$ cat config.mk
export PLATFORM = asap7
export DESIGN_NAME = pipeif
export DESIGN_NICKNAME = d
export VERILOG_FILES = /design/src/rtl/pipeif_pkg.sv /design/src/rtl/pipenpc.sv /design/src/rtl/pipeif.sv
export SDC_FILE = /design/constraint.sdc
export NUM_CORES = 1
export LEC_CHECK = 0
export BUFFER_PORTS_ARGS = -buffer_cell BUFx2_ASAP7_75t_R
export CAP_MARGIN = 40
export CORE_UTILIZATION = 56
export CORNER = WC
export DETAILED_ROUTE_END_ITERATION = 8
export PLACE_DENSITY = 0.88
export SETUP_SLACK_MARGIN = 40.0
export SLEW_MARGIN = 20
export SYNTH_ARGS = -nofsm -noshare
export SYNTH_HDL_FRONTEND = slang
export SYNTH_SLANG_ARGS = --single-unit
export TNS_END_PERCENT = 100
$ cat constraint.sdc
# times in ps, capacitances in fF
create_clock -name clk -period 1210 [get_ports clk]
set_clock_uncertainty 20 [all_clocks]
set_input_delay 242 -clock clk [delete_from_list [all_inputs] [get_ports clk]]
set_output_delay 242 -clock clk [all_outputs]
set_load 1 [all_outputs]
$ cat src/rtl/pipeif_pkg.sv
//------------------------------------------------------------------------------
// pipeif_pkg : shared CPU package (redirect codes, NOP word, fetch FSM states)
// Revision   : 1.0
//------------------------------------------------------------------------------
`default_nettype none

package pipeif_pkg;

    localparam logic [1:0] PCSRC_SEQ = 2'b00;
    localparam logic [1:0] PCSRC_BR  = 2'b01;
    localparam logic [1:0] PCSRC_JR  = 2'b10;
    localparam logic [1:0] PCSRC_J   = 2'b11;

    localparam logic [31:0] NOP_INS = 32'h0000_0000;

    typedef enum logic [0:0] {
        FETCH = 1'b0,
        HOLD  = 1'b1
    } fetch_state_e;

endpackage

`default_nettype wire

$ cat src/rtl/pipenpc.sv
//------------------------------------------------------------------------------
// pipenpc  : combinational next-PC and redirect-target select for fetch
// Revision : 1.0
//------------------------------------------------------------------------------
`default_nettype none

module pipenpc
    import pipeif_pkg::*;
(
    input  logic [31:0] pc_i,
    input  logic [1:0]  pcsource_i,
    input  logic [31:0] bpc_i,
    input  logic [31:0] ra_i,
    input  logic [31:0] jpc_i,
    input  logic        pend_i,
    input  logic [31:0] pend_tgt_i,
    input  logic        redirect_taken_i,
    output logic [31:0] nxt_o,
    output logic [31:0] tgt_o
);

    localparam logic [31:0] C_ALIGN_MASK = 32'hFFFF_FFFC;

    logic [31:0] w_sel;
    logic [31:0] w_nxt;

    always_comb begin
        w_sel = 32'h0;
        case (pcsource_i)
            PCSRC_BR: w_sel = bpc_i;
            PCSRC_JR: w_sel = ra_i;
            PCSRC_J:  w_sel = jpc_i;
            default:  w_sel = 32'h0;
        endcase
    end

    // A fresh redirect wins over a stored one; pend can only be set when none is taken.
    always_comb begin
        w_nxt = pc_i + 32'd4;
        if (redirect_taken_i) begin
            w_nxt = w_sel;
        end else if (pend_i) begin
            w_nxt = pend_tgt_i;
        end
    end

    assign tgt_o = w_sel & C_ALIGN_MASK;
    assign nxt_o = w_nxt & C_ALIGN_MASK;

endmodule

`default_nettype wire

$ cat src/rtl/pipeif.sv
//------------------------------------------------------------------------------
// pipeif   : instruction-fetch stage with variable-latency imem handshake,
//            delay-slot redirects and NOP bubble insertion.
//            Optional PIPEIF_PERF_CNT_EN adds fetch_cnt / bubble_cnt outputs.
// Revision : 1.0
//------------------------------------------------------------------------------
`default_nettype none

module pipeif
    import pipeif_pkg::*;
#(
    parameter logic [31:0] RESET_PC = 32'h0000_0000
) (
    input  logic        clk,
    input  logic        clrn,
    input  logic        nostall,
    input  logic [1:0]  pcsource,
    input  logic [31:0] bpc,
    input  logic [31:0] jpc,
    input  logic [31:0] ra,
    output logic        imem_req,
    output logic [31:0] imem_addr,
    input  logic        imem_rdy,
    input  logic [31:0] imem_rdata,
    output logic [31:0] pc4,
    output logic [31:0] ins,
`ifdef PIPEIF_PERF_CNT_EN
    output logic [31:0] fetch_cnt,
    output logic [31:0] bubble_cnt,
`endif
    output logic [31:0] pc
);

    fetch_state_e state_q, state_d;
    logic [31:0]  pc_q, pc_d;
    logic [31:0]  hold_ins_q, hold_ins_d;
    logic         pend_q, pend_d;
    logic [31:0]  pend_tgt_q, pend_tgt_d;

    logic         w_valid;
    logic         w_deliver;
    logic         w_redirect;
    logic [31:0]  w_nxt;
    logic [31:0]  w_tgt;

    assign w_valid    = (state_q == HOLD) || imem_rdy;
    assign w_deliver  = nostall && w_valid;
    // A redirect arriving while one is pending sits in a delay slot and is dropped.
    assign w_redirect = nostall && (pcsource != PCSRC_SEQ) && !pend_q;

    pipenpc u_npc (
        .pc_i             (pc_q),
        .pcsource_i       (pcsource),
        .bpc_i            (bpc),
        .ra_i             (ra),
        .jpc_i            (jpc),
        .pend_i           (pend_q),
        .pend_tgt_i       (pend_tgt_q),
        .redirect_taken_i (w_redirect),
        .nxt_o            (w_nxt),
        .tgt_o            (w_tgt)
    );

    always_comb begin
        state_d    = state_q;
        pc_d       = pc_q;
        hold_ins_d = hold_ins_q;
        pend_d     = pend_q;
        pend_tgt_d = pend_tgt_q;

        if (w_deliver) begin
            pc_d   = w_nxt;
            pend_d = 1'b0;
        end else if (w_redirect) begin
            pend_d     = 1'b1;
            pend_tgt_d = w_tgt;
        end

        case (state_q)
            FETCH: begin
                if (imem_rdy && !nostall) begin
                    hold_ins_d = imem_rdata;
                    state_d    = HOLD;
                end
            end
            HOLD: begin
                if (nostall) begin
                    state_d = FETCH;
                end
            end
            default: state_d = FETCH;
        endcase
    end

    always_ff @(posedge clk or negedge clrn) begin
        if (!clrn) begin
            state_q    <= FETCH;
            pc_q       <= RESET_PC;
            hold_ins_q <= NOP_INS;
            pend_q     <= 1'b0;
            pend_tgt_q <= 32'h0;
        end else begin
            state_q    <= state_d;
            pc_q       <= pc_d;
            hold_ins_q <= hold_ins_d;
            pend_q     <= pend_d;
            pend_tgt_q <= pend_tgt_d;
        end
    end

    // ins is combinational from imem_rdata so zero-wait memory sustains one per cycle.
    always_comb begin
        imem_req  = (state_q == FETCH);
        imem_addr = {pc_q[31:2], 2'b00};
        pc4       = pc_q + 32'd4;
        pc        = pc_q;
        if (state_q == HOLD) begin
            ins = hold_ins_q;
        end else if (imem_rdy && nostall) begin
            ins = imem_rdata;
        end else begin
            ins = NOP_INS;
        end
    end

`ifdef PIPEIF_PERF_CNT_EN
    logic [31:0] fetch_cnt_q;
    logic [31:0] bubble_cnt_q;
    logic        w_bubble;

    assign w_bubble = nostall && (state_q == FETCH) && !imem_rdy;

    always_ff @(posedge clk or negedge clrn) begin
        if (!clrn) begin
            fetch_cnt_q  <= 32'h0;
            bubble_cnt_q <= 32'h0;
        end else begin
            if (w_deliver) begin
                fetch_cnt_q <= fetch_cnt_q + 32'd1;
            end
            if (w_bubble) begin
                bubble_cnt_q <= bubble_cnt_q + 32'd1;
            end
        end
    end

    assign fetch_cnt  = fetch_cnt_q;
    assign bubble_cnt = bubble_cnt_q;
`endif

endmodule

`default_nettype wire

==> results of run 1 <==
==> layout make-up <==
| type | count | share of cell area [%] |
|---|---|---|
| inverters | 92 | 3.378 |
| tie cells | 100 | 3.659 |
| clock inverters | 1 | 0.06098 |
| flip-flops and latches | 94 | 29.80 |
| repair buffers | 264 | 16.80 |
| clock buffers | 15 | 1.695 |
| well taps | 96 | 2.341 |
| multi-input cells | 473 | 42.26 |
==> worst min-delay path by stage <==
| stage | startpoint | endpoint | cells past startpoint |
|---|---|---|---|
| global route | pend_tgt_q[26] | pend_tgt_q[26] | 1 |
| detailed placement | pend_tgt_q[23] | pend_tgt_q[23] | 1 |
| floorplan | pend_tgt_q[24] | pend_tgt_q[24] | 1 |
| global placement | pend_tgt_q[17] | pend_tgt_q[17] | 1 |
| CTS | pend_tgt_q[10] | pend_tgt_q[10] | 1 |
| finish | pend_tgt_q[23] | pend_tgt_q[23] | 1 |
==> state kept, by name, summed over array words and instances (netlist names) <==
name        flops
pend_q          1
hold_ins_q     32
pend_tgt_q     30
pc             30
state_q         1
==> cells by family after synthesis <==
| kind of cell | share of synthesized area, % |
|---|---|
| other | 0.09008 |
| AND/OR/NAND/NOR | 18.23 |
| buffers and inverters | 11.21 |
| flip-flops | 36.69 |
| XOR/XNOR | 3.318 |
| AO/OA/AOI/OAI | 30.46 |
==> where the power goes <==
| group | total, mW | leakage (nW) | internal (mW) | switching, mW |
|---|---|---|---|---|
| clock | 0.0480 | 37.6 | 0.0248 | 0.0232 |
| combinational | 0.115 | 855 | 0.0616 | 0.0523 |
| sequential | 0.104 | 234 | 0.0869 | 0.0169 |
==> routing by layer <==
metal	vias up	global-route usage (%)
M7	-	0
M6	0	0
M5	2	3.555
M4	121	4.761
M3	747	23.19
M2	4242	28.65
M1	3018	-
==> synth_stat cells <==
cell type    instances  area share (%)
BUFx6f               1            0.15
AND5x1               1            0.12
OA22x2               5            0.75
NOR3x1               3            0.50
DFFASRHQNx1         94              37
AOI21x1             27             3.2
AND4x1               1            0.11
AO21x1              67             6.0
OAI22x1              7             1.1
INVx1               92             4.1
OR2x2               17             1.5
AO211x2              1            0.24
AO221x1              7             1.1
OAI21x1             10             1.2
AND2x2              43             3.9
OR5x1                2            0.24
BUFx3                1           0.090
OA211x2             22             2.6
OR3x1               31             2.8
XOR2x2               1            0.17
XNOR2x1              1            0.18
NOR2x1              37             3.3
AO222x2              5            0.90
OA21x2              39             4.1
AO32x1               4            0.48
AND3x1              12             1.1
AOI22x1             16             2.4
NAND2x1             33             3.0
TIELOx1              1           0.045
AO22x1              46             6.2
TIEHIx1              1           0.045
AO22x2               1            0.15
OR3x2                1            0.11
OR4x1               15             1.6
BUFx2               91             6.8
XNOR2x2             18             3.0
==> per-stage QoR <==
step	total power, mW	hold slack [ps]	cells	instance area (um^2)	util [%]
after floorplan	0.1870	57.93	852	101.4	-
after global placement	0.2174	60.82	1112	116.2	68.30
after detailed placement	0.2199	62.02	1117	116.8	68.69
after CTS	0.2668	61.19	1133	118.9	69.92
after global routing	0.2765	64.41	1135	119.6	70.30
final	0.2669	61.92	1135	119.6	70.30
==> worst max-delay path: cells and delay by family (launching register included) <==
kind	cells	cell delay [ps]
flops	1	134
buf+inv	1	32
simple gates	4	374
xor+xnor	1	59
==> impl_metrics.py, run 1 <==
metrics = {
    "run_status": {
        "status": "complete, no violations",
    },
    "route": {
        "ant_nets": 0,
        "wl_m2_um": 762,
        "drt_iter0_markers": 230,
        "routed_wl_um": 2347,
        "wl_m4_um": 417,
        "m3_length_um": 1069,
        "num_vias": 8130,
        "vias_per_cell": 7.163,
        "wire_per_inst_um": 2.068,
        "firstDrtPassIters": 4,
        "drc": 0,
    },
    "final_layout": {
        "finalNetCount": 1168,
        "mostFrequentLayoutCells": "255 x BUFx2, 94 x DFFASRHQNx1, 94 x TIEHIx1",
        "diodes": 0,
        "multi_input_area_um2": 50.52,
        "drive_gt1_share_pct": 41.87,
        "syn2layout_area_growth_pct": 23.11,
        "mostFrequentLayoutCell": "BUFx2",
        "nFillCells": 868,
        "regArea_um2": 35.63,
    },
    "sta": {
        "period_needed_ps": 963.0,
        "setup_violations": 0,
        "max_slew_margin_pct": 31.96,
        "worst_slew_pin_slew_ps": 217.7,
        "setup_ws_ps": 247.0,
        "finalSetupTns_ps": 0,
        "rsz0062_at_grt": "no",
        "max_freq_mhz": 1038,
        "hold_viol": 0,
        "min_period_over_period_pct": 79.59,
        "finalMaxSlewViolations": 0,
    },
    "worst_setup_path": {
        "setup.worst_path.end": "pc4[27]",
        "crit_path_end_kind": "output port",
        "reg2reg_slack_ps": 556,
        "r2r_cells": 6,
        "critPathMaxStageDelay_ps": 134,
        "reg2reg_from": "pend_q",
        "critPathSlowestCell": "DFFASRHQNx1",
        "crit_required_ps": 948,
        "crit_type": "reg -> out",
        "cp-start-kind": "flip-flop",
        "startpoint": "pc[2]",
        "cp_cell_sequence": "OR5x1 > OR4x1 > OR3x2 > NOR2x1 > XNOR2x2 > BUFx2",
        "r2r-end": "pend_tgt_q[28]",
        "cp.arrival_ps": 701,
        "worstPathMaxFanout": 13,
    },
    "clock_network": {
        "cts_buffer_depth": 2,
        "cts.repair.resized": 0,
        "cts_tree": "done",
        "post_cts.repair.setup_buffers": 0,
        "cts_sinks": 94,
        "cts-root-buf": "BUFx4",
        "cts_inserted_buffers": 9,
        "clk_latency_ps": 96,
        "htree_levels": 3,
        "clk_pin_slew_ps": 41,
        "postCtsHoldBufs": 0,
    },
    "global_route": {
        "grt_use_total_pct": 12.22,
        "grt_max_degree": 67,
        "grt_first_pass_wirelength_um": 3691,
        "first_global_vias": 7481,
        "grt-ovfl-total": 0,
    },
    "pwr": {
        "ir_worst_vdd_v": 0.0006815,
        "leakagePower_nw": 1127,
        "powerDensity_nw_per_um2": 2232,
    },
    "floorplanning": {
        "ioPinCount": 263,
        "die_x_um": 15.17,
        "start_util_pct": 57.11,
        "die_y_um": 15.17,
        "num_rows": 48,
        "coreArea_um2": 170.1,
        "die_area_um2": 230.1,
    },
    "synthesis": {
        "synth_cell_types": 36,
        "syn-instance-count": 754,
        "synth_seq_area_share_pct": 36.69,
        "synth_area_um2": 97.12,
        "synth_warnings": 1,
        "syn_area_per_cell_um2": 0.1288,
        "ys_seq_elements": 94,
    },
    "hold_path": {
        "worstHoldPathType": "reg -> reg",
    },
    "place": {
        "dp_hpwl_um": 1814,
        "io_buffer_count": 250,
        "place.gp.congestion": 0.5977,
        "pre_cts_ws_ps": 360.2,
    },
    "flow_run": {
        "drv_cap": 0,
    },
}
Power figures use the tool's default switching activity.
==> inputs of run 2 (changes only) <==
--- a/config.mk
+++ b/config.mk
@@ -5,12 +5,13 @@
 export SDC_FILE = /design/constraint.sdc
 export NUM_CORES = 1
 export LEC_CHECK = 0
+export ABC_AREA = 1
 export BUFFER_PORTS_ARGS = -buffer_cell BUFx2_ASAP7_75t_R
 export CAP_MARGIN = 40
-export CORE_UTILIZATION = 56
+export CORE_UTILIZATION = 48
 export CORNER = WC
 export DETAILED_ROUTE_END_ITERATION = 8
-export PLACE_DENSITY = 0.88
+export PLACE_DENSITY = 0.79
 export SETUP_SLACK_MARGIN = 40.0
 export SLEW_MARGIN = 20
 export SYNTH_ARGS = -nofsm -noshare
==> constraint.sdc (replaced) <==
# times in ps, capacitances in fF
create_clock -name clk -period 850 [get_ports clk]
set_clock_uncertainty 20 [all_clocks]
set_input_delay 170 -clock clk [delete_from_list [all_inputs] [get_ports clk]]
set_output_delay 170 -clock clk [all_outputs]
set_load 1 [all_outputs]
==> impl_metrics.py, run 2 <==
metrics = {
    "route": {
        "firstDrtPassIters": 4,
        "routed_wl_um": 2537,
        "drc": 0,
        "num_vias": 8436,
        "ant_nets": 0,
        "drt_iter0_markers": 174,
        "vias_per_cell": 6.814,
        "wire_per_inst_um": 2.049,
    },
    "final_layout": {
        "largest_reg_flops": 32,
        "finalNetCount": 1259,
        "top_register": "hold_ins_q",
        "diodes": 0,
        "syn2layout_area_growth_pct": 21.29,
        "final_util_pct": 59.17,
        "mostFrequentLayoutCells": "256 x BUFx2, 102 x NAND2x1, 94 x DFFASRHQNx1, 94 x TIEHIx1, 86 x NOR2x1",
        "mostFrequentLayoutCell": "BUFx2",
        "drive_gt1_share_pct": 36.28,
    },
    "sta": {
        "worst_slew_pin_slew_ps": 239.4,
        "hold_viol": 0,
        "setup_violations": 0,
        "finalSetupTns_ps": 0,
        "finalMaxSlewViolations": 0,
        "max_slew_margin_pct": 25.20,
        "min_period_over_period_pct": 85.05,
        "max_freq_mhz": 1383,
        "rsz0062_at_grt": "no",
        "period_needed_ps": 722.9,
    },
    "global_route": {
        "grt_first_pass_wirelength_um": 3938,
        "grt-ovfl-total": 0,
        "grt_use_total_pct": 10.77,
        "grt_max_degree": 65,
        "first_global_vias": 7826,
    },
    "synthesis": {
        "syn-instance-count": 838,
        "synth_warnings": 1,
        "synth.top_cell.area_share_pct": 33.98,
        "syn_area_per_cell_um2": 0.1251,
        "synth_seq_area_share_pct": 33.98,
        "ys_top_cells_by_area": "DFFASRHQNx1 34%, NAND2x1 8.5%, NOR2x1 7.2%",
        "synth.most_common_cell": "NAND2x1",
        "ys_seq_elements": 94,
        "yosys.area.top_type": "DFFASRHQNx1",
        "synthArstFlopShare_pct": 100.0,
        "synth_area_um2": 104.9,
        "ys.flop_type": "DFFASRHQNx1",
        "synth_cell_types": 34,
        "synth_commonest_cells": "102 x NAND2x1, 94 x DFFASRHQNx1, 86 x NOR2x1, 77 x BUFx2, 77 x INVx1",
    },
    "floorplanning": {
        "die_x_um": 16.78,
        "coreArea_um2": 214.9,
        "die_area_um2": 281.6,
        "die_y_um": 16.78,
        "start_util_pct": 48.79,
        "ioPinCount": 263,
        "num_rows": 54,
    },
    "clock_network": {
        "cts-root-buf": "BUFx4",
        "clk_pin_slew_ps": 43,
        "post_cts.repair.setup_buffers": 0,
        "cts_sinks": 94,
        "htree_levels": 3,
        "cts_tree": "done",
        "cts_buffer_depth": 2,
        "postCtsHoldBufs": 0,
        "cts.repair.resized": 0,
        "clk_latency_ps": 96,
        "cts_inserted_buffers": 9,
    },
    "worst_setup_path": {
        "r2r_cells": 9,
        "cp-start-kind": "flip-flop",
        "cp.arrival_ps": 533,
        "cpMostUsedCell": "NAND2x1",
        "crit_required_ps": 660,
        "path_buf_inv": 2,
        "crit_type": "reg -> out",
        "path_delay_family": "simple AND/OR/NAND/NOR gates",
        "reg2reg_slack_ps": 175,
        "critPathSlowestCell": "DFFASRHQNx1",
        "reg2reg_from": "state_q",
        "critPathMaxStageDelay_ps": 127,
        "worstPathMaxFanout": 5,
        "r2r-end": "pend_tgt_q[29]",
        "cp_cell_sequence": "NOR2x2 > NAND2x1 > NOR2x1 > NAND2x1 > INVx1 > NAND2x1 > AND2x2 > BUFx2",
        "crit_path_end_kind": "output port",
    },
    "pwr": {
        "internal-power_mw": 0.2324,
        "p_clk_share_pct": 16.8,
        "ir_worst_vdd_v": 0.0009722,
        "leakagePower_nw": 1158,
        "powerDensity_nw_per_um2": 2988,
        "seqPwrFrac_pct": 36.8,
        "combPwrFrac_pct": 46.4,
        "swShare_pct": 38.54,
        "power_switching_mw": 0.1464,
        "power_mw": 0.3800,
    },
    "hold_path": {
        "worstHoldPathType": "in -> async",
    },
    "place": {
        "io_buffer_count": 250,
        "place.gp.congestion": 0.6086,
        "dp_hpwl_um": 2008,
    },
    "run_status": {
        "status": "complete, no violations",
    },
    "flow_run": {
        "drv_cap": 0,
    },
}
==> run 2: cell count changes after synthesis, sizes merged, moves of 12 or more <==
cell / change
OR4: -15
NAND2: +72
NOR2: +54
AND3: +55
OAI21: +18
XOR2: +15
OA211: -22
XNOR2: -19
NAND3: +12
OR3: -21
AO22: -46
AOI21: +15
==> run 2: final cells by class <==
type / count / area (um^2)
clock buffer: 14 / 1.720
fill: 1209 / 87.76
multi-input combinational: 573 / 58.50
tie: 100 / 4.374
inverter: 84 / 3.805
tap: 108 / 3.149
clock inverter: 2 / 0.1458
sequential: 94 / 35.63
timing repair buffer: 263 / 19.86
==> run 2: power by group through the flow <==
stage	clock, mW	sequential, mW	combinational [mW]
after floorplan	0	0.139	0.132
after global placement	0	0.142	0.175
after detailed placement	0	0.142	0.176
after CTS	0.0646	0.140	0.177
after global routing	0.0680	0.141	0.186
final	0.0637	0.140	0.176
==> run 2: routing by layer <==
metal	vias to the layer above	GRT usage [%]	routed length [um]	part of all wire (%)
M5	0	4.149	153	6.0
M6	0	0	0	0
M3	640	20.34	1154	45
M2	4432	24.73	899	35
M7	-	0	0	0
M1	3186	-	-	-
M4	178	3.922	330	13
==> run 2: worst max-delay path by stage <==
stage	to	depth (start not counted)	slack (ps)	start
after floorplan	pc4[21]	7	298	pc[2]
after global placement	pend_tgt_q[20]	9	107	nostall
after detailed placement	pend_tgt_q[29]	9	102	nostall
after CTS	pc4[21]	8	123	pc[2]
after global routing	pc4[24]	8	104	pc[3]
final	pc4[24]	8	127	pc[2]
==> run 2: worst register-to-register path, stage by stage, from the launching register on <==
cell	delay [ps]
DFFASRHQNx1	105
INVx2	26
NOR2x2	26
NOR2x2	69
INVx1	112
NAND2x2	81
INVx2	84
BUFx6f	73
NOR2x1	24
AO21x2	27
==> run 2: kinds of logic (layout without fill, tap and decap cells) <==
family | after synthesis | count (layout) | synth area share (%)
xor gates and xnor gates | 16 | 16 | 2.447
and+or+nand+nor | 332 | 332 | 29.20
buffers and inverters | 169 | 363 | 10.15
other | 2 | 100 | 0.08343
AOI/OAI and AO/OA | 225 | 225 | 24.14
DFF | 94 | 94 | 33.98
==> run 2: per-stage QoR <==
step                      std cells  instance area (um^2)  hold WS, ps  setup slack [ps]
after CTS                      1236                 126.5        61.99             123.0
after floorplan                 936                 109.1        58.03             297.5
after detailed placement       1220                 124.7        62.92             101.7
after global placement         1220                 124.7        61.79             107.1
final                          1238                 127.2        46.18             127.1
after global routing           1238                 127.2        39.33             104.3
